## src/rtl/multi_dataflow_kernel_adapter_pkg.sv

```systemverilog
// Shared types for the multi_dataflow kernel adapter: engine control/flag records,
// counter width and the adapter job-sequencing states.
package multi_dataflow_kernel_adapter_pkg;

    localparam int CNT_LEN    = 1024;
    localparam int CNT_W      = $clog2(CNT_LEN) + 1;
    localparam int FIFO_DEPTH = 2;

    typedef struct packed {
        logic             clear;
        logic             enable;
        logic             start;
        logic [CNT_W-1:0] cnt_limit_chiped_text;
    } ctrl_engine_t;

    typedef struct packed {
        logic [CNT_W-1:0] cnt_chiped_text;
        logic             done;
        logic             ready;
    } flags_engine_t;

    typedef enum logic [1:0] {
        KA_IDLE,
        KA_RUN,
        KA_DRAIN,
        KA_DONE
    } kernel_adapter_state_t;

    // Beats already counted plus beats still buffered; one extra bit so a full
    // 1024-beat job never wraps.
    function automatic logic [CNT_W:0] beats_committed(
        input logic [CNT_W-1:0] counted,
        input logic [1:0]       buffered
    );
        return {1'b0, counted} + {{(CNT_W-1){1'b0}}, buffered};
    endfunction

endpackage

```

## src/rtl/multi_dataflow_kernel_adapter_fifo.sv

```systemverilog
// Two-entry register FIFO for kernel results, with a synchronous flush that
// behaves exactly like reset.
module multi_dataflow_kernel_adapter_fifo
    import multi_dataflow_kernel_adapter_pkg::*;
#(
    parameter int DATA_WIDTH = 32
) (
    input  logic                  clk_i,
    input  logic                  rst_i,
    input  logic                  clear_i,
    input  logic                  push_i,
    input  logic [DATA_WIDTH-1:0] data_i,
    input  logic                  pop_i,
    output logic [DATA_WIDTH-1:0] data_o,
    output logic                  full_o,
    output logic                  empty_o,
    output logic [1:0]            count_o
);

    logic [DATA_WIDTH-1:0] mem_q [FIFO_DEPTH];
    logic                  wr_ptr_q, wr_ptr_d;
    logic                  rd_ptr_q, rd_ptr_d;
    logic [1:0]            count_q, count_d;
    logic                  push_ok;
    logic                  pop_ok;

    assign full_o  = (count_q == 2'd2);
    assign empty_o = (count_q == 2'd0);
    assign count_o = count_q;
    assign push_ok = push_i & ~full_o;
    assign pop_ok  = pop_i & ~empty_o;

    // Head entry is held in a register, so output data is stable until popped.
    assign data_o  = mem_q[rd_ptr_q];

    always_comb begin
        wr_ptr_d = wr_ptr_q ^ push_ok;
        rd_ptr_d = rd_ptr_q ^ pop_ok;
        count_d  = count_q;
        if (push_ok && !pop_ok) begin
            count_d = count_q + 2'd1;
        end else if (pop_ok && !push_ok) begin
            count_d = count_q - 2'd1;
        end
    end

    always_ff @(posedge clk_i) begin
        if (rst_i || clear_i) begin
            wr_ptr_q <= 1'b0;
            rd_ptr_q <= 1'b0;
            count_q  <= 2'd0;
        end else begin
            wr_ptr_q <= wr_ptr_d;
            rd_ptr_q <= rd_ptr_d;
            count_q  <= count_d;
        end
    end

    // Storage carries no reset; occupancy alone decides what is valid.
    generate
        for (genvar gi = 0; gi < FIFO_DEPTH; gi++) begin : g_entry
            always_ff @(posedge clk_i) begin
                if (push_ok && (wr_ptr_q == 1'(gi))) begin
                    mem_q[gi] <= data_i;
                end
            end
        end
    endgenerate

endmodule

```

## src/rtl/multi_dataflow_kernel_adapter.sv

```systemverilog
// Joins text/key/rc into single kernel beats, buffers kernel results and forwards
// them to the sink, sequencing one job of cnt_limit_chiped_text beats at a time.
module multi_dataflow_kernel_adapter
    import multi_dataflow_kernel_adapter_pkg::*;
#(
    parameter int DATA_WIDTH = 32
) (
    input  logic                    clk_i,
    input  logic                    rst_i,
    input  ctrl_engine_t            ctrl_i,
    output flags_engine_t           flags_o,
    input  logic                    text_valid_i,
    input  logic [DATA_WIDTH-1:0]   text_data_i,
    output logic                    text_ready_o,
    input  logic                    key_valid_i,
    input  logic [DATA_WIDTH-1:0]   key_data_i,
    output logic                    key_ready_o,
    input  logic                    rc_valid_i,
    input  logic [DATA_WIDTH-1:0]   rc_data_i,
    output logic                    rc_ready_o,
    output logic                    kernel_in_valid_o,
    output logic [DATA_WIDTH-1:0]   kernel_text_o,
    output logic [DATA_WIDTH-1:0]   kernel_key_o,
    output logic [DATA_WIDTH-1:0]   kernel_rc_o,
    input  logic                    kernel_in_ready_i,
    input  logic                    kernel_out_valid_i,
    input  logic [DATA_WIDTH-1:0]   kernel_out_data_i,
    output logic                    kernel_out_ready_o,
    output logic                    chiped_text_valid_o,
    output logic [DATA_WIDTH-1:0]   chiped_text_data_o,
    output logic [DATA_WIDTH/8-1:0] chiped_text_strb_o,
    input  logic                    chiped_text_ready_i
);

    localparam int STRB_W = DATA_WIDTH / 8;

    kernel_adapter_state_t state_q, state_d;
    logic [CNT_W-1:0]      limit_q, limit_d;
    logic [CNT_W-1:0]      issued_q, issued_d;
    logic [CNT_W-1:0]      out_cnt_q, out_cnt_d;
    logic                  zero_done_q, zero_done_d;

    logic                  flush;
    logic                  in_run;
    logic                  in_busy;
    logic                  join_valid;
    logic                  join_fire;
    logic                  fifo_push;
    logic                  fifo_pop;
    logic                  fifo_full;
    logic                  fifo_empty;
    logic [1:0]            fifo_count;
    logic                  room_for_result;

    assign flush   = rst_i | ctrl_i.clear;
    assign in_run  = (state_q == KA_RUN);
    assign in_busy = (state_q == KA_RUN) || (state_q == KA_DRAIN);

    // Join: all three streams must be valid, and are consumed together.
    assign join_valid = in_run & text_valid_i & key_valid_i & rc_valid_i
                      & ctrl_i.enable & (issued_q < limit_q);
    assign join_fire  = join_valid & kernel_in_ready_i;

    assign kernel_in_valid_o = join_valid;
    assign kernel_text_o     = text_data_i;
    assign kernel_key_o      = key_data_i;
    assign kernel_rc_o       = rc_data_i;
    assign text_ready_o      = join_fire;
    assign key_ready_o       = join_fire;
    assign rc_ready_o        = join_fire;

    // Never accept a result that would push the job past its beat limit.
    assign room_for_result    = beats_committed(out_cnt_q, fifo_count) < {1'b0, limit_q};
    assign kernel_out_ready_o = in_busy & ctrl_i.enable & ~fifo_full & room_for_result;
    assign fifo_push          = kernel_out_valid_i & kernel_out_ready_o;
    assign fifo_pop           = chiped_text_valid_o & chiped_text_ready_i;

    multi_dataflow_kernel_adapter_fifo #(
        .DATA_WIDTH (DATA_WIDTH)
    ) u_fifo (
        .clk_i   (clk_i),
        .rst_i   (rst_i),
        .clear_i (ctrl_i.clear),
        .push_i  (fifo_push),
        .data_i  (kernel_out_data_i),
        .pop_i   (fifo_pop),
        .data_o  (chiped_text_data_o),
        .full_o  (fifo_full),
        .empty_o (fifo_empty),
        .count_o (fifo_count)
    );

    assign chiped_text_valid_o = ~fifo_empty;
    assign chiped_text_strb_o  = chiped_text_valid_o ? {STRB_W{1'b1}} : {STRB_W{1'b0}};

    always_comb begin
        state_d     = state_q;
        limit_d     = limit_q;
        issued_d    = issued_q + CNT_W'(join_fire);
        out_cnt_d   = out_cnt_q + CNT_W'(fifo_pop);
        zero_done_d = 1'b0;

        case (state_q)
            KA_IDLE: begin
                if (ctrl_i.start && ctrl_i.enable) begin
                    issued_d  = '0;
                    out_cnt_d = '0;
                    if (ctrl_i.cnt_limit_chiped_text == '0) begin
                        zero_done_d = 1'b1;
                    end else begin
                        limit_d = ctrl_i.cnt_limit_chiped_text;
                        state_d = KA_RUN;
                    end
                end
            end
            KA_RUN: begin
                // Finishing is decided on the next count so done follows the last beat directly.
                if (out_cnt_d == limit_q) begin
                    state_d = KA_DONE;
                end else if (issued_d == limit_q) begin
                    state_d = KA_DRAIN;
                end
            end
            KA_DRAIN: begin
                if (out_cnt_d == limit_q) begin
                    state_d = KA_DONE;
                end
            end
            KA_DONE: begin
                state_d = KA_IDLE;
            end
            default: begin
                state_d = KA_IDLE;
            end
        endcase
    end

    always_ff @(posedge clk_i) begin
        if (flush) begin
            state_q     <= KA_IDLE;
            limit_q     <= '0;
            issued_q    <= '0;
            out_cnt_q   <= '0;
            zero_done_q <= 1'b0;
        end else begin
            state_q     <= state_d;
            limit_q     <= limit_d;
            issued_q    <= issued_d;
            out_cnt_q   <= out_cnt_d;
            zero_done_q <= zero_done_d;
        end
    end

    assign flags_o.cnt_chiped_text = out_cnt_q;
    assign flags_o.done            = (state_q == KA_DONE) | zero_done_q;
    assign flags_o.ready           = (state_q == KA_IDLE);

endmodule

```

## config.mk

```make
export PLATFORM = ihp-sg13g2
export DESIGN_NAME = multi_dataflow_kernel_adapter
export DESIGN_NICKNAME = d
export VERILOG_FILES = /design/src/rtl/multi_dataflow_kernel_adapter_pkg.sv /design/src/rtl/multi_dataflow_kernel_adapter_fifo.sv /design/src/rtl/multi_dataflow_kernel_adapter.sv
export SDC_FILE = /design/constraint.sdc
export NUM_CORES = 1
export LEC_CHECK = 0
export BUFFER_PORTS_ARGS = -buffer_cell sg13g2_buf_4
export CORE_AREA = 35 35 220 223
export CTS_BUF_LIST = sg13g2_buf_4 sg13g2_buf_8
export DETAILED_ROUTE_END_ITERATION = 8
export DIE_AREA = 0 0 255 258
export HOLD_SLACK_MARGIN = 0.02
export PLACE_DENSITY = 0.62
export SETUP_SLACK_MARGIN = 0.05
export SLEW_MARGIN = 10
export SYNTH_ARGS = -nofsm -noshare
export SYNTH_HDL_FRONTEND = slang
export SYNTH_SLANG_ARGS = --single-unit
```

## constraint.sdc

```tcl
create_clock -name clk_i -period 3.65 [get_ports clk_i]
set_input_delay 0.365 -clock clk_i [delete_from_list [all_inputs] [get_ports clk_i]]
set_output_delay 0.365 -clock clk_i [all_outputs]
set_load 0.1 [all_outputs]
```

## ihp-sg13g2_excerpts/config.mk

```make
# From ihp-sg13g2/config.mk (excerpt)
# A value set with ?= is a default, which the design's own settings replace.
export DONT_USE_CELLS += \
sg13g2_lgcp_1 \
sg13g2_sighold \
sg13g2_slgcp_1 \
sg13g2_dfrbp_2
export IO_PLACER_V ?= Metal2
export IO_PLACER_H ?= Metal3
export MIN_ROUTING_LAYER    ?= Metal2
export MAX_ROUTING_LAYER    ?= Metal5
```

## ihp-sg13g2_excerpts/tech.lef

```lef
# From ihp-sg13g2/lef/sg13g2_tech.lef (excerpt)
LAYER Metal2
  TYPE ROUTING ;
  DIRECTION VERTICAL ;
  PITCH 0.48 ;
  WIDTH 0.20 ;
END Metal2
LAYER Metal3
  TYPE ROUTING ;
  DIRECTION HORIZONTAL ;
  PITCH 0.42 ;
  WIDTH 0.20 ;
END Metal3
LAYER Metal4
  TYPE ROUTING ;
  DIRECTION VERTICAL ;
  PITCH 0.48 ;
  WIDTH 0.20 ;
END Metal4
LAYER Metal5
  TYPE ROUTING ;
  DIRECTION HORIZONTAL ;
  PITCH 0.42 ;
  WIDTH 0.20 ;
END Metal5
# From ihp-sg13g2/lef/sg13g2_stdcell.lef (excerpt)
SITE CoreSite
  CLASS CORE ;
  SIZE 0.48 BY 3.78 ;
END CoreSite
```

## ihp-sg13g2_excerpts/setRC.tcl

```tcl
# From ihp-sg13g2/setRC.tcl (excerpt)
# kohm/um and pF/um, for estimates until the routed wires are extracted.
set_layer_rc -layer Metal2 -resistance 2.53519E-03 -capacitance 1.69121E-04
set_layer_rc -layer Metal3 -resistance 1.54329E-03 -capacitance 1.82832E-04
set_layer_rc -layer Metal4 -resistance 6.31424E-04 -capacitance 1.66454E-04
set_layer_rc -layer Metal5 -resistance 6.84051E-04 -capacitance 8.57431E-05
set_wire_rc -signal -resistance 2.07259E-03 -capacitance 1.73072E-04
set_wire_rc -clock -resistance 2.48603E-03 -capacitance 1.44812E-04
```

## ihp-sg13g2_excerpts/cells.lib

```liberty
/* Excerpt of the cell library that the flow read, with its values unchanged. Cells: for some kinds
   of gate, the type with the most total area after synthesis (run 1). It also covers part of the
   worst setup path after synthesis (run 1). Delay tables are given for some arcs of that path. Of
   an arc's conditions, only those that set its delay on the path are kept. Further tables are
   examples, with their first few index points only. Everything else is left out. */
/* ihp-sg13g2/lib/sg13g2_stdcell_typ_1p20V_25C.lib */
library (sg13g2_stdcell_typ_1p20V_25C) {
  delay_model : table_lookup;
  capacitive_load_unit (1,pf);
  leakage_power_unit : "1pW";
  time_unit : "1ns";
  voltage_unit : "1V";
  nom_temperature : 25;
  nom_voltage : 1.2;
  operating_conditions (sg13g2_stdcell_typ_1p20V_25C) {
    process : 1;
    temperature : 25;
    voltage : 1.2;
  }
  power_lut_template (POWER_7x7ds1) {
    variable_1 : input_transition_time;
    variable_2 : total_output_net_capacitance;
  }
  lu_table_template (TIMING_DELAY_7x7ds1) {
    variable_1 : input_net_transition;
    variable_2 : total_output_net_capacitance;
  }
  power_lut_template (passive_POWER_7x1ds1) {
    variable_1 : input_transition_time;
  }
  cell (sg13g2_buf_1) {
    area : 7.2576;
    cell_leakage_power : 110.317;
    pin (X) {
      direction : "output";
      function : "A";
    }
    pin (A) {
      direction : "input";
      capacitance : 0.00226339;
    }
  }
  cell (sg13g2_dfrbpq_1) {
    area : 48.9888;
    cell_leakage_power : 510.516;
    pin (Q) {
      direction : "output";
      function : "IQ";
    }
    pin (CLK) {
      direction : "input";
      capacitance : 0.00276968;
      internal_power () {
        rise_power (passive_POWER_7x1ds1) {
          index_1 ("0.0186, 0.0966");
          values ( \
            "0.0110468, 0.0106605" \
          );
        }
      }
    }
    pin (D) {
      direction : "input";
      capacitance : 0.00141962;
    }
    pin (RESET_B) {
      direction : "input";
      capacitance : 0.00508666;
    }
    ff (IQ,IQN) {
      clear : "RESET_B'";
      clocked_on : "CLK";
      next_state : "D";
    }
  }
  cell (sg13g2_mux2_1) {
    area : 18.144;
    cell_leakage_power : 246.339;
    pin (X) {
      direction : "output";
      function : "(!S*A0)+(S*A1)";
      timing () {
        related_pin : "S";
        timing_sense : negative_unate;
        timing_type : combinational;
        when : "(A0 * !A1)";
        cell_fall (TIMING_DELAY_7x7ds1) {
          index_1 ("0.0186, 0.0966, 0.174, 0.3294, 0.6408, 1.263, 2.5074");
          index_2 ("0.001, 0.0234, 0.039, 0.0648, 0.108, 0.18, 0.3");
          values ( \
            "0.138607, 0.204684, 0.240811, 0.299048, 0.395457, 0.555442, 0.821987", \
            "0.171992, 0.237997, 0.274246, 0.332492, 0.428918, 0.58914, 0.855724", \
            "0.193266, 0.259153, 0.295551, 0.353757, 0.450214, 0.610351, 0.876965", \
            "0.223782, 0.289763, 0.326061, 0.384371, 0.480781, 0.640974, 0.90745", \
            "0.268417, 0.334422, 0.370815, 0.429111, 0.525507, 0.685743, 0.952196", \
            "0.330238, 0.396961, 0.433315, 0.491585, 0.588106, 0.748273, 1.01484", \
            "0.412935, 0.481315, 0.517845, 0.576458, 0.672935, 0.833431, 1.0999" \
          );
        }
      }
      internal_power () {
        related_pin : "S";
        rise_power (POWER_7x7ds1) {
          index_1 ("0.0186, 0.0966");
          index_2 ("0.001, 0.0234, 0.039");
          values ( \
            "0.00907677, 0.00945737, 0.00948487", \
            "0.00898543, 0.00934673, 0.00940513" \
          );
        }
      }
    }
    pin (A0) {
      direction : "input";
      capacitance : 0.00278055;
    }
    pin (A1) {
      direction : "input";
      capacitance : 0.00288461;
    }
    pin (S) {
      direction : "input";
      capacitance : 0.00505031;
    }
  }
  cell (sg13g2_nand2b_1) {
    area : 9.072;
    pin (Y) {
      direction : "output";
      function : "!(!A_N*B)";
      timing () {
        related_pin : "A_N";
        timing_sense : positive_unate;
        timing_type : combinational;
        cell_rise (TIMING_DELAY_7x7ds1) {
          index_1 ("0.0186, 0.0966, 0.174, 0.3294, 0.6408, 1.263, 2.5074");
          index_2 ("0.001, 0.0234, 0.039, 0.0648, 0.108, 0.18, 0.3");
          values ( \
            "0.0520899, 0.117563, 0.161084, 0.23316, 0.35317, 0.5536, 0.887144", \
            "0.0854411, 0.151485, 0.195193, 0.267197, 0.387421, 0.587662, 0.921631", \
            "0.106475, 0.173123, 0.216762, 0.288729, 0.409, 0.609352, 0.943071", \
            "0.136113, 0.205001, 0.248552, 0.320037, 0.440378, 0.640785, 0.97438", \
            "0.176159, 0.251246, 0.294552, 0.365985, 0.48575, 0.68581, 1.01954", \
            "0.230913, 0.318409, 0.361631, 0.432675, 0.552261, 0.75204, 1.08467", \
            "0.301708, 0.409804, 0.456663, 0.529058, 0.649462, 0.848381, 1.18183" \
          );
        }
      }
    }
    pin (A_N) {
      direction : "input";
      capacitance : 0.00224218;
    }
    pin (B) {
      direction : "input";
      capacitance : 0.00302537;
    }
  }
}
```

Cells and area after synthesis (run 1), for the excerpt's cell types:

Cells by type
* dfrbpq_1: number 104, area of all instances 5094.8 um^2
* mux2_1: number 108, area of all instances 1959.6 um^2
* buf_1: number 128, area of all instances 929.0 um^2
* nand2b_1: number 17, area of all instances 154.2 um^2
* other types (34): number 338, area of all instances 3684.8 um^2
* all cells: number 695, area of all instances 11822.4 um^2

Worst setup path after synthesis (run 1), arc by arc:

Ideal clock, no wire load.

* path type: register -> output
* clock arrival at the launching flip-flop: 0.0000 ns

Arcs
* dfrbpq_1: pins CLK -> Q, edge in and out rise -> rise, input transition 0.0000 ns, load 0.1173 pF, cell delay 0.4730 ns, output arrival 0.4730 ns
* buf_16: pins A -> X, edge in and out rise -> rise, input transition 0.4798 ns, load 0.0350 pF, cell delay 0.1850 ns, output arrival 0.6580 ns
* a22oi_1: pins A2 -> Y, edge in and out rise -> fall, input transition 0.0430 ns, load 0.0036 pF, cell delay 0.0689 ns, output arrival 0.7269 ns
* buf_4: pins A -> X, edge in and out fall -> fall, input transition 0.0495 ns, load 0.0292 pF, cell delay 0.0969 ns, output arrival 0.8238 ns
* nor3_1: pins C -> Y, edge in and out fall -> rise, input transition 0.0377 ns, load 0.0132 pF, cell delay 0.1712 ns, output arrival 0.9949 ns
* mux2_1: pins S -> X, edge in and out rise -> fall, input transition 0.2030 ns, load 0.0031 pF, cell delay 0.2052 ns, output arrival 1.2001 ns
* o21ai_1: pins B1 -> Y, edge in and out fall -> rise, input transition 0.0362 ns, load 0.0035 pF, cell delay 0.0406 ns, output arrival 1.2407 ns
* o21ai_1: pins A1 -> Y, edge in and out rise -> fall, input transition 0.0808 ns, load 0.0029 pF, cell delay 0.0765 ns, output arrival 1.3173 ns
* a221oi_1: pins B1 -> Y, edge in and out fall -> rise, input transition 0.0439 ns, load 0.0110 pF, cell delay 0.1944 ns, output arrival 1.5117 ns
* nand2b_1: pins A_N -> Y, edge in and out rise -> rise, input transition 0.2057 ns, load 0.0031 pF, cell delay 0.1188 ns, output arrival 1.6305 ns
* nand2_1: pins B -> Y, edge in and out rise -> fall, input transition 0.0324 ns, load 0.0031 pF, cell delay 0.0484 ns, output arrival 1.6789 ns
* o21ai_1: pins B1 -> Y, edge in and out fall -> rise, input transition 0.0442 ns, load 0.0026 pF, cell delay 0.0400 ns, output arrival 1.7189 ns
* and2_1: pins B -> X, edge in and out rise -> rise, input transition 0.0677 ns, load 0.1000 pF, cell delay 0.3725 ns, output arrival 2.0914 ns

* arrival: 2.0914 ns
* data required time: 3.2850 ns
* setup slack: 1.1936 ns

==> metrics.md, run 1 <==
| Metric | Value |
|---|---|
| Status | finished with violations |
| Failing checks | fanout limit |
| #FFs+latches synth | between 100 and 150 |
| CP delay by family, top | simple AND/OR/NAND/NOR gates |
| YS warnings | 1 |
| Count leader, synth | buf_1 |
| Pre-antenna DRT Iters | 4 |
| Clock sink total | between 100 and 150 |
| Synthesized area | between 10000 and 15000 um2 |
| Leading area contributor after synthesis | dfrbpq_1 |
| Post-synth cell types | 38 |
| Peak VDD IR | 0.00360 V |
| Share of post-route cells with drive strength above 1 | 16.9% |
| H-Tree Depth | 4 |
| Tmin final | 2.86 ns |
| Worst path required time | 3.77 ns |
| Placer Congestion | around 0.53 |
| Final HPWL DP | around 20 mm |
| CP max-delay cell | nand3_1 |
| RSZ-0062 raised after global routing | false |
| Area of the multi-input gates | slightly above 5000 um2 |
| Clock power frac | approximately 22% |
| Rel. slew slack | about 84% |
| Syn Area/Cell | about 17 um2 |
| CTS root buf | buf_8 |
| Tapcell Cnt | 0 |
| Crit-path max FO | 8 |
| Placed insts | around 780 |
| Pins over their slew limit | 0 |
| Post-DRT Antenna Nets | 0 |
| CP most frequent cell | nand3_1 |
| Crit-path cells | nand3_1 -> nor4_2 -> nand3_1 -> nand3_1 -> nand3_1 -> a221oi_1 -> nor2_1 -> nor3_2 -> nor2b_2 -> buf_1 -> buf_1 -> mux2_1 |
| WL final | about 24 mm |
| Sequential share of the synthesized area | between 40% and 50% |
| Vias per cell | 5.81 |
| Total track usage | around 5% |
| Diode count | 0 |
| Max-fanout violation count | 1 |
| Area of the core | between 30000 and 40000 um2 |
| I/O pins | 301 |
| Remaining DRCs | 0 |
| CP arrival | around 3 ns |
| Tcrit/Tclk final | roughly 78% |
| Nature of the critical path startpoint | flop |
| Sw power | 0.000696 W |
| FMAX | roughly 350 MHz |
| Hold-fix buffers at CTS | 0 |
| Final hold vios | 0 |
| Maxcap violations | 0 |
| Starting Density | approximately a third |
| Non-filler cells, final | 807 |
| TritonCTS Buffers | 17 |
| TritonCTS clock tree | built |
| # nets final | approximately 950 |
| Clock latency on the worst-skew pair | 0.24 ns |
| CTS resizes | 0 |
| Post-synth top area share | a little over two fifths |
| Vias post-DR | between 4000 and 5000 |
| Global-route wire length before repair | 36.1 mm |
| Leakage | ~1300 nW |
| Worst-Margin Slew | a little over 0.4 ns |
| Gate Count Post-Synth | just under 700 |
| Postcts setup bufs | 0 |
| Setup TNS | 0 ns |
| Clock slew at reported path FFs | 0.04 ns |
| CTS max path bufs | 2 |
| Die W | around 260 um |
| Largest net degree at the start of global routing | 17 |
| Vias in the first global route | 5147 |
| Pwr dens | 218 nW/um2 |
| Synth cell count leaders | buf_1 (128), mux2_1 (108), dfrbpq_1 (104), nor2_1 (38), nand2_1 (27) |
| Row Count | between 40 and 50 |
| Worst Skew | between 0.005 and 0.006 ns |
| Input/output buffers | about 110 |
| 1st-iter DRT viols | between 200 and 250 |
| Area growth syn-to-layout | 12.5% |
| Kind of critical path | reg2reg |
| Main synth FF type | dfrbpq_1 |
| Die Ht | around 260 um |
| Register area | 5090 um2 |
| Worst Path Buf+Inv | 2 |
| Comb pwr share | 19.7% |
| Max stage delay on crit path | between 0.3 and 0.4 ns |
| Fill count | between 2000 and 2500 |
| Internal power | roughly 0.0022 W |
| Final Util | around two fifths |
| Critical Path End Type | flop |
| Switching Fraction | around 24% |
| DR WL/cell | 30.2 um |
| Min-delay worst type | reg2reg |
| Initial antenna violation count | 0 |
| Part of the power in registers | 58.1% |
| Final setup violation count | 0 |
| Area contributors post-synth | dfrbpq_1 (43%), mux2_1 (17%), buf_1 (7.9%) |
| Die Area | roughly 66000 um2 |
| Global route overflow | 0 |
cells by family after synthesis:
kind of cell | count (synthesis) | share of synthesized area, %
AO/OA/AOI/OAI | 59 | 5.19
XOR/XNOR | 38 | 4.67
buffers and inverters | 175 | 13.6
flip-flops | 104 | 43.1
multiplexers | 110 | 16.9
other | 1 | 0.0614
AND/OR/NAND/NOR | 208 | 16.5
sequential cells by signal, summed over array words and instances, names as in the netlist:
| register | cells |
|---|---|
| issued_q | 11 |
| limit_q | 11 |
| out_cnt_q | 11 |
| state_q | 2 |
| u_fifo.count_o | 2 |
| u_fifo.mem_q | 64 |
| u_fifo.rd_ptr_q | 1 |
| u_fifo.wr_ptr_q | 1 |
| zero_done_q | 1 |
per-stage QoR:
stage | instance area (um2) | setup WS (ns) | total power [W] | hold slack, ns
floorplan | 12600 | 1.19 | 0.00231 | 0.277
global placement | 12900 | 0.843 | 0.00228 | 0.295
detailed placement | 12900 | 0.784 | 0.00228 | 0.296
CTS | 13300 | 0.763 | 0.00292 | 0.294
global route | 13300 | 0.479 | 0.00300 | 0.285
finish | 13300 | 0.786 | 0.00289 | 0.300
layer usage:
| metal | vias to the layer above | GRT usage, % | wire length [um] |
|---|---|---|---|
| Metal1 | 2455 | - | - |
| Metal2 | 2196 | 10.4 | 11700 |
| Metal3 | 39 | 9.24 | 12300 |
| Metal4 | 0 | 0.0523 | 311 |
| Metal5 | - | 0 | 0 |
power by group through the flow:
stage / logic, W / clock network [W] / registers, W
2_1_floorplan: 0.000618 / 0 / 0.00169
3_5_place_dp: 0.000577 / 0 / 0.00170
3_3_place_gp: 0.000576 / 0 / 0.00170
6_report: 0.000571 / 0.000640 / 0.00168
5_1_grt: 0.000605 / 0.000707 / 0.00169
4_1_cts: 0.000581 / 0.000661 / 0.00168
layout make-up:
cell class | instances | area share (%)
clock buffer | 17 | 3.01
clock inverter | 8 | 0.327
inverter | 24 | 0.982
multi-input combinational | 415 | 38.4
sequential | 104 | 38.3
tie | 104 | 5.67
timing repair buffer | 135 | 13.3
worst min-delay path, stage by stage (launching register included):
cell,delay (ns)
dfrbpq_1,0.19
a21oi_1,0.05
nor2_1,0.03
worst paths after layout:
kind                           start                            end  slack (ns)  cells after the start
max          out_cnt_q[4]$_SDFF_PP0_  u_fifo.mem_q[0][17]$_DFFE_PP_        0.79                     12
min          issued_q[10]$_SDFF_PP0_        issued_q[10]$_SDFF_PP0_        0.30                      2
max reg2reg  out_cnt_q[4]$_SDFF_PP0_  u_fifo.mem_q[0][17]$_DFFE_PP_        0.79                     12
min reg2reg  issued_q[10]$_SDFF_PP0_        issued_q[10]$_SDFF_PP0_        0.30                      2
cell usage in the layout, fill, tap and decap left out, drive strengths merged, types with 6 or more instances in the layout:
| master | instances |
|---|---|
| a21oi | 18 |
| a221oi | 9 |
| a22oi | 6 |
| and2 | 18 |
| and3 | 7 |
| and4 | 7 |
| buf | 152 |
| dfrbpq | 104 |
| inv | 32 |
| mux2 | 110 |
| nand2 | 28 |
| nand2b | 17 |
| nand3 | 16 |
| nand4 | 7 |
| nor2 | 39 |
| nor2b | 23 |
| nor3 | 19 |
| nor4 | 18 |
| o21ai | 21 |
| tiehi | 104 |
| xnor2 | 25 |
| xor2 | 13 |
(Power assumes the default switching activity.)
==> inputs of run 2 (changes only) <==
--- a/config.mk
+++ b/config.mk
@@ -11,7 +11,7 @@
 export DETAILED_ROUTE_END_ITERATION = 8
 export DIE_AREA = 0 0 255 258
 export HOLD_SLACK_MARGIN = 0.02
-export PLACE_DENSITY = 0.62
+export PLACE_DENSITY = 0.64
 export SETUP_SLACK_MARGIN = 0.05
 export SLEW_MARGIN = 10
 export SYNTH_ARGS = -nofsm -noshare
==> constraint.sdc (replaced) <==
create_clock -name clk_i -period 2.5 [get_ports clk_i]
set_input_delay 0.25 -clock clk_i [delete_from_list [all_inputs] [get_ports clk_i]]
set_output_delay 0.25 -clock clk_i [all_outputs]
set_load 0.1 [all_outputs]
==> run 2 against run 1 <==
Effect of this change:
- the run still ends with fanout limit unresolved
- global-route usage hardly changed
- non-clock buffer count is 25 higher
- combinational power is 46% higher
- routed wire length is 2.1% higher
- fmax is 29% higher
- critical path depth is 2 higher
- sequential cell count stayed put
- first-iteration DRC count is 13% higher
- largest cell class unchanged
==> metrics.md, run 2 (synthesis gave the netlist of run 1 again) <==
| Metric | Value |
|---|---|
| WL final | 24.9 mm (+2.1%) |
| CTS max path bufs | 2 (unchanged) |
| Area of the core | 33500 um2 (unchanged) |
| # nets final | 976 (+2.6%) |
| Final setup violation count | 0 (unchanged) |
| H-Tree Depth | 4 (unchanged) |
| Remaining DRCs | 0 (unchanged) |
| Worst path required time | 2.62 ns (-1.15 ns) |
| Global route overflow | 0 (unchanged) |
| Tapcell Cnt | 0 (unchanged) |
| Rel. slew slack | 84.6% (+0.84 points) |
| Post-DRT Antenna Nets | 0 (unchanged) |
| 1st-iter DRT viols | 255 (+13%) |
| Largest net degree at the start of global routing | 17 (unchanged) |
| DR WL/cell | 29.9 um (-0.98%) |
| Diode count | 0 (unchanged) |
| Kind of critical path | reg2reg |
| Fill count | 2076 (+0.44%) |
| Share of post-route cells with drive strength above 1 | 17.5% (+0.70 points) |
| Pins over their slew limit | 0 (unchanged) |
| Min-delay worst type | in2reg |
| TritonCTS Buffers | 17 (unchanged) |
| Vias per cell | 5.82 (+0.16%) |
| Tcrit/Tclk final | 88.8% (+10 points) |
| Die Area | 65800 um2 (unchanged) |
| RSZ-0062 raised after global routing | false |
| Failing checks | fanout limit |
| TritonCTS clock tree | built |
| Vias post-DR | 4843 (+3.3%) |
| Input/output buffers | 108 (unchanged) |
| Pre-antenna DRT Iters | 4 (unchanged) |
| Hold-fix buffers at CTS | 0 (unchanged) |
| CTS root buf | buf_8 |
| Max-fanout violation count | 1 (unchanged) |
| I/O pins | 301 (unchanged) |
| FMAX | 451 MHz (+29%) |
| Pwr dens | 311 nW/um2 (+43%) |
| Register name with the most flops | u_fifo.mem_q |
| Status | finished with violations |
| Max reg flops | 64 (unchanged) |
| Nature of the critical path startpoint | flop |
| Total track usage | 4.93% (+0.022 points) |
| Row Count | 48 (unchanged) |
| Clock latency on the worst-skew pair | 0.24 ns (about the same) |
| Vias in the first global route | 5090 (-1.1%) |
| Peak VDD IR | 0.00593 V (+65%) |
| Area growth syn-to-layout | 14.9% |
| CP arrival | 2.34 ns (-0.64 ns) |
| Final hold vios | 0 (unchanged) |
| Critical Path End Type | flop |
| Worst-Margin Slew | 0.385 ns (-0.0210 ns) |
| Setup TNS | 0 ns (unchanged) |
| Clock slew at reported path FFs | 0.04 ns (about the same) |
| Initial antenna violation count | 0 (unchanged) |
| Clock sink total | 104 (unchanged) |
| Final Power | 0.00422 W (+46%) |
| Most frequent cells in the layout | mux2_1 (108), buf_4 (108), dfrbpq_1 (104), tiehi (104), buf_1 (43) |
| Crit-path max FO | 8 (unchanged) |
| Leakage | 1320 nW (-1.3%) |
| Die W | 255 um (unchanged) |
| Final HPWL DP | 20.5 mm (+2.9%) |
| Maxcap violations | 0 (unchanged) |
| Placer Congestion | 0.530 (-0.79%) |
| Worst Skew | 0.00715 ns (+0.00204 ns) |
| Tmin final | 2.22 ns (-0.645 ns) |
| Die Ht | 258 um (unchanged) |
| Starting Density | 35.3% (unchanged) |
| Global-route wire length before repair | 36.4 mm (+0.86%) |
[run 2: cell count changes in the layout (fill, tap and decap cells not counted), sizes merged]
cell	previous run	this run
buf	152	177
[run 2: layer usage]
| metal | global-route usage (%) | wire length (um) | up-vias |
|---|---|---|---|
| Metal1 | - | - | 2495 |
| Metal2 | 10.6 | 11800 | 2234 |
| Metal3 | 9.15 | 12400 | 107 |
| Metal4 | 0.00653 | 548 | 7 |
| Metal5 | 0.0625 | 126 | - |
[run 2: worst max-delay path: stages, from the launching register on]
cell      delay [ns]
dfrbpq_1        0.20
buf_1           0.16
xor2_1          0.17
a21oi_1         0.06
a221oi_1        0.27
a21oi_1         0.13
o21ai_1         0.11
a221oi_1        0.09
buf_2           0.11
nor3_2          0.10
nor3_2          0.07
buf_1           0.13
nand2_2         0.12
buf_2           0.18
mux2_1          0.19
[run 2: path summary, 6_finish.rpt]
check | start | endpoint | slack [ns] | cells past startpoint
max reg2reg | u_fifo.count_o[1]$_SDFFE_PP0P_ | u_fifo.mem_q[1][17]$_DFFE_PP_ | 0.28 | 14
min reg2reg | issued_q[10]$_SDFF_PP0_ | issued_q[10]$_SDFF_PP0_ | 0.31 | 2
min | kernel_out_data_i[2] | u_fifo.mem_q[1][2]$_DFFE_PP_ | 0.21 | 2
max | u_fifo.count_o[1]$_SDFFE_PP0P_ | u_fifo.mem_q[1][17]$_DFFE_PP_ | 0.28 | 14
[run 2: where the power goes]
part	internal [W]	switching (W)	total (W)
Sequential	0.00242	0.0000399	0.00246
Clock	0.000506	0.000419	0.000925
Combinational	0.000289	0.000548	0.000836
[run 2: per-stage QoR]
step	instances	area, um2	setup slack (ns)	util [%]	hold slack, ns
floorplan	798	12600	0.0967	-	0.277
global placement	803	13100	0.159	39.0	0.303
detailed placement	803	13100	0.119	39.0	0.308
CTS	828	13500	0.0975	40.4	0.182
global route	832	13600	0.0836	40.5	0.164
finish	832	13600	0.281	40.5	0.206
[run 2: timing repair]
item,4_1_cts,5_1_grt
resized for setup,0,4
endpoints found under the setup margin,0,44
setup buffers,0,4
[run 2: layout make-up]
| class | instances | area (um2) | share of cell area (%) |
|---|---|---|---|
| clock inverters | 8 | 43.5 | 0.321 |
| clock buffers | 17 | 401 | 2.95 |
| inverters | 24 | 131 | 0.962 |
| flip-flops and latches | 104 | 5090 | 37.5 |
| tie cells | 104 | 755 | 5.56 |
| repair buffers | 160 | 2030 | 15.0 |
| multi-input cells | 415 | 5120 | 37.7 |
==> inputs of run 3 (changes only) <==
--- a/config.mk
+++ b/config.mk
@@ -11,7 +11,7 @@
 export DETAILED_ROUTE_END_ITERATION = 8
 export DIE_AREA = 0 0 255 258
 export HOLD_SLACK_MARGIN = 0.02
-export PLACE_DENSITY = 0.64
+export PLACE_DENSITY = 0.63
 export SETUP_SLACK_MARGIN = 0.05
 export SLEW_MARGIN = 10
 export SYNTH_ARGS = -nofsm -noshare
==> run 3 against run 2 <==
Effect of this change:
- first-iteration DRC count is 11% higher
- critical path type is now reg2out
- clock power hardly changed
- largest cell class unchanged
- combinational power hardly changed
- critical path depth stayed put
- cell count stayed put
- worst hold slack hardly changed
- the run still ends with fanout limit unresolved
==> metrics.md, run 3 (synthesis gave the netlist of run 1 again) <==
| Metric | Value |
|---|---|
| Total track usage | 4.86% (-0.071 points) |
| I/O pins | 301 (unchanged) |
| Initial antenna violation count | 0 (unchanged) |
| Final hold vios | 0 (unchanged) |
| Remaining DRCs | 0 (unchanged) |
| Clock sink total | 104 (unchanged) |
| Diode count | 0 (unchanged) |
| Row Count | 48 (unchanged) |
| Placer Congestion | 0.523 (-1.2%) |
| Comb pwr share | 19.9% (about the same) |
| Crit-path max FO | 7 (-1) |
| CTS max path bufs | 2 (unchanged) |
| Tcrit/Tclk final | 90.6% (+1.8 points) |
| DR WL/cell | 29.5 um (-1.4%) |
| Kind of critical path | reg2out |
| TritonCTS clock tree | built |
| CP max-delay cell | dfrbpq_1 |
| Starting Density | 35.3% (unchanged) |
| Peak VDD IR | 0.00392 V (-34%) |
| Critical Path End Type | output pin |
| Rel. slew slack | 85.0% (+0.39 points) |
| Area growth syn-to-layout | 14.9% (about the same) |
| Tmin final | 2.26 ns (+0.0446 ns) |
| Max-fanout violation count | 1 (unchanged) |
| Input/output buffers | 108 (unchanged) |
| Worst Skew | 0.00905 ns (+0.00190 ns) |
| Register area | 5090 um2 (unchanged) |
| Share of post-route cells with drive strength above 1 | 17.7% (+0.12 points) |
| Worst path required time | 2.25 ns (-0.37 ns) |
| WL final | 24.6 mm (-1.4%) |
| TritonCTS Buffers | 17 (unchanged) |
| Final setup violation count | 0 (unchanged) |
| Setup TNS | 0 ns (unchanged) |
| CTS resizes | 0 (unchanged) |
| Pins over their slew limit | 0 (unchanged) |
| Clock slew at reported path FFs | 0.03 ns (about the same) |
| Die Area | 65800 um2 (unchanged) |
| Tapcell Cnt | 0 (unchanged) |
| Area of the multi-input gates | 5110 um2 (-0.14%) |
| Most frequent cells in the layout | buf_4 (111), mux2_1 (108), dfrbpq_1 (104), tiehi (104), buf_1 (41) |
| Min-delay worst type | in2reg |
| Vias per cell | 5.73 (-1.6%) |
| Final Power | 0.00422 W (about the same) |
| Clock latency on the worst-skew pair | 0.24 ns (about the same) |
| Sw power | 0.00101 W (+0.37%) |
| Die W | 255 um (unchanged) |
| Failing checks | fanout limit |
| H-Tree Depth | 4 (unchanged) |
| Max stage delay on crit path | 0.24 ns (-0.03 ns) |
| Die Ht | 258 um (unchanged) |
| Worst-Margin Slew | 0.376 ns (-0.00973 ns) |
| Leakage | 1320 nW (+0.12%) |
| Vias post-DR | 4767 (-1.6%) |
| Nature of the critical path startpoint | flop |
| 1st-iter DRT viols | 282 (+11%) |
| Global-route wire length before repair | 35.8 mm (-1.6%) |
| Fill count | 2067 (-0.43%) |
| Vias in the first global route | 5092 (+0.039%) |
| Register name with the most flops | u_fifo.mem_q |
| FMAX | 442 MHz (-2.0%) |
| Post-DRT Antenna Nets | 0 (unchanged) |
| Pwr dens | 311 nW/um2 (+0.10%) |
| Pre-antenna DRT Iters | 4 (unchanged) |
| Max reg flops | 64 (unchanged) |
| Most common cell after layout, fill and taps aside | buf_4 |
| Area of the core | 33500 um2 (unchanged) |
| Status | finished with violations |
| Part of the power in registers | 58.2% (about the same) |
| Hold_ws | 0.206 ns (+0.000352 ns) |
| RSZ-0062 raised after global routing | false |
| # nets final | 976 (unchanged) |
| Internal power | 0.00321 W (about the same) |
| Final HPWL DP | 20.0 mm (-2.1%) |
| Largest net degree at the start of global routing | 17 (unchanged) |
| CTS root buf | buf_8 |
| Crit-path cells | a22oi_1 -> buf_1 -> nor3_1 -> buf_1 -> xnor2_1 -> a22oi_1 -> o21ai_1 -> a221oi_1 -> buf_2 -> nand2b_1 -> nand2_1 -> o21ai_1 -> and2_1 -> buf_4 |
| Global route overflow | 0 (unchanged) |
| Switching Fraction | 23.9% (+0.066 points) |
| Maxcap violations | 0 (unchanged) |
| CP arrival | 2.01 ns (-0.33 ns) |
| Clock power frac | 22.0% (about the same) |
[run 3: cell types whose count changed in the layout (fill, tap and decap cells not counted)]
cell	delta
buf_8	-1
buf_1	-2
nor3_2	-1
buf_4	+3
nor3_1	+1
[run 3: cell type report]
type	instances	area share, %
tie cells	104	5.56
flip-flops and latches	104	37.5
multi-input cells	415	37.7
clock inverters	8	0.321
inverters	24	0.962
repair buffers	160	15.0
clock buffers	17	2.95
[run 3: final timing paths]
| path | from | to | slack (ns) | cells past startpoint |
|---|---|---|---|---|
| max | u_fifo.count_o[0]$_SDFFE_PP0P_ | kernel_out_ready_o | 0.24 | 14 |
| min | kernel_out_data_i[15] | u_fifo.mem_q[1][15]$_DFFE_PP_ | 0.21 | 2 |
| max reg2reg | u_fifo.count_o[0]$_SDFFE_PP0P_ | u_fifo.mem_q[1][29]$_DFFE_PP_ | 0.25 | 15 |
| min reg2reg | issued_q[10]$_SDFF_PP0_ | issued_q[10]$_SDFF_PP0_ | 0.31 | 2 |
[run 3: metal layers]
layer   vias up  global-route usage [%]  wire length (um)
Metal5        -                       0                 3
Metal2     2186                    10.4             11700
Metal1     2504                       -                 -
Metal4        2                  0.0392               472
Metal3       75                    9.14             12400
[run 3: what timing repair did]
action                     CTS  global route
setup buffers                0             5
hold buffers                 0             0
setup endpoints to repair    0            47
[run 3: power by group through the flow]
| stage | logic, W | clock network [W] | registers, W |
|---|---|---|---|
| after floorplan | 0.000902 | 0 | 0.00246 |
| after global placement | 0.000838 | 0 | 0.00248 |
| after detailed placement | 0.000840 | 0 | 0.00248 |
| after CTS | 0.000845 | 0.000961 | 0.00246 |
| after global routing | 0.000882 | 0.00103 | 0.00246 |
| final | 0.000838 | 0.000928 | 0.00246 |
[run 3: critical path, delay by kind of cell, from the launching register on]
kind,cells,cell delay (ns)
buffers and inverters,4,0.61
DFF,1,0.24
xor gates and xnor gates,1,0.07
AOI/OAI and AO/OA,5,0.43
and+or+nand+nor,4,0.43
[run 3: per-stage QoR]
stage | setup slack [ns] | instances | util, % | cell area (um2)
2_1_floorplan | 0.0967 | 798 | - | 12600
3_3_place_gp | 0.150 | 802 | 39.0 | 13100
3_5_place_dp | 0.102 | 802 | 39.0 | 13100
4_1_cts | 0.0799 | 827 | 40.3 | 13500
5_1_grt | 0.0841 | 832 | 40.5 | 13600
6_report | 0.236 | 832 | 40.5 | 13600
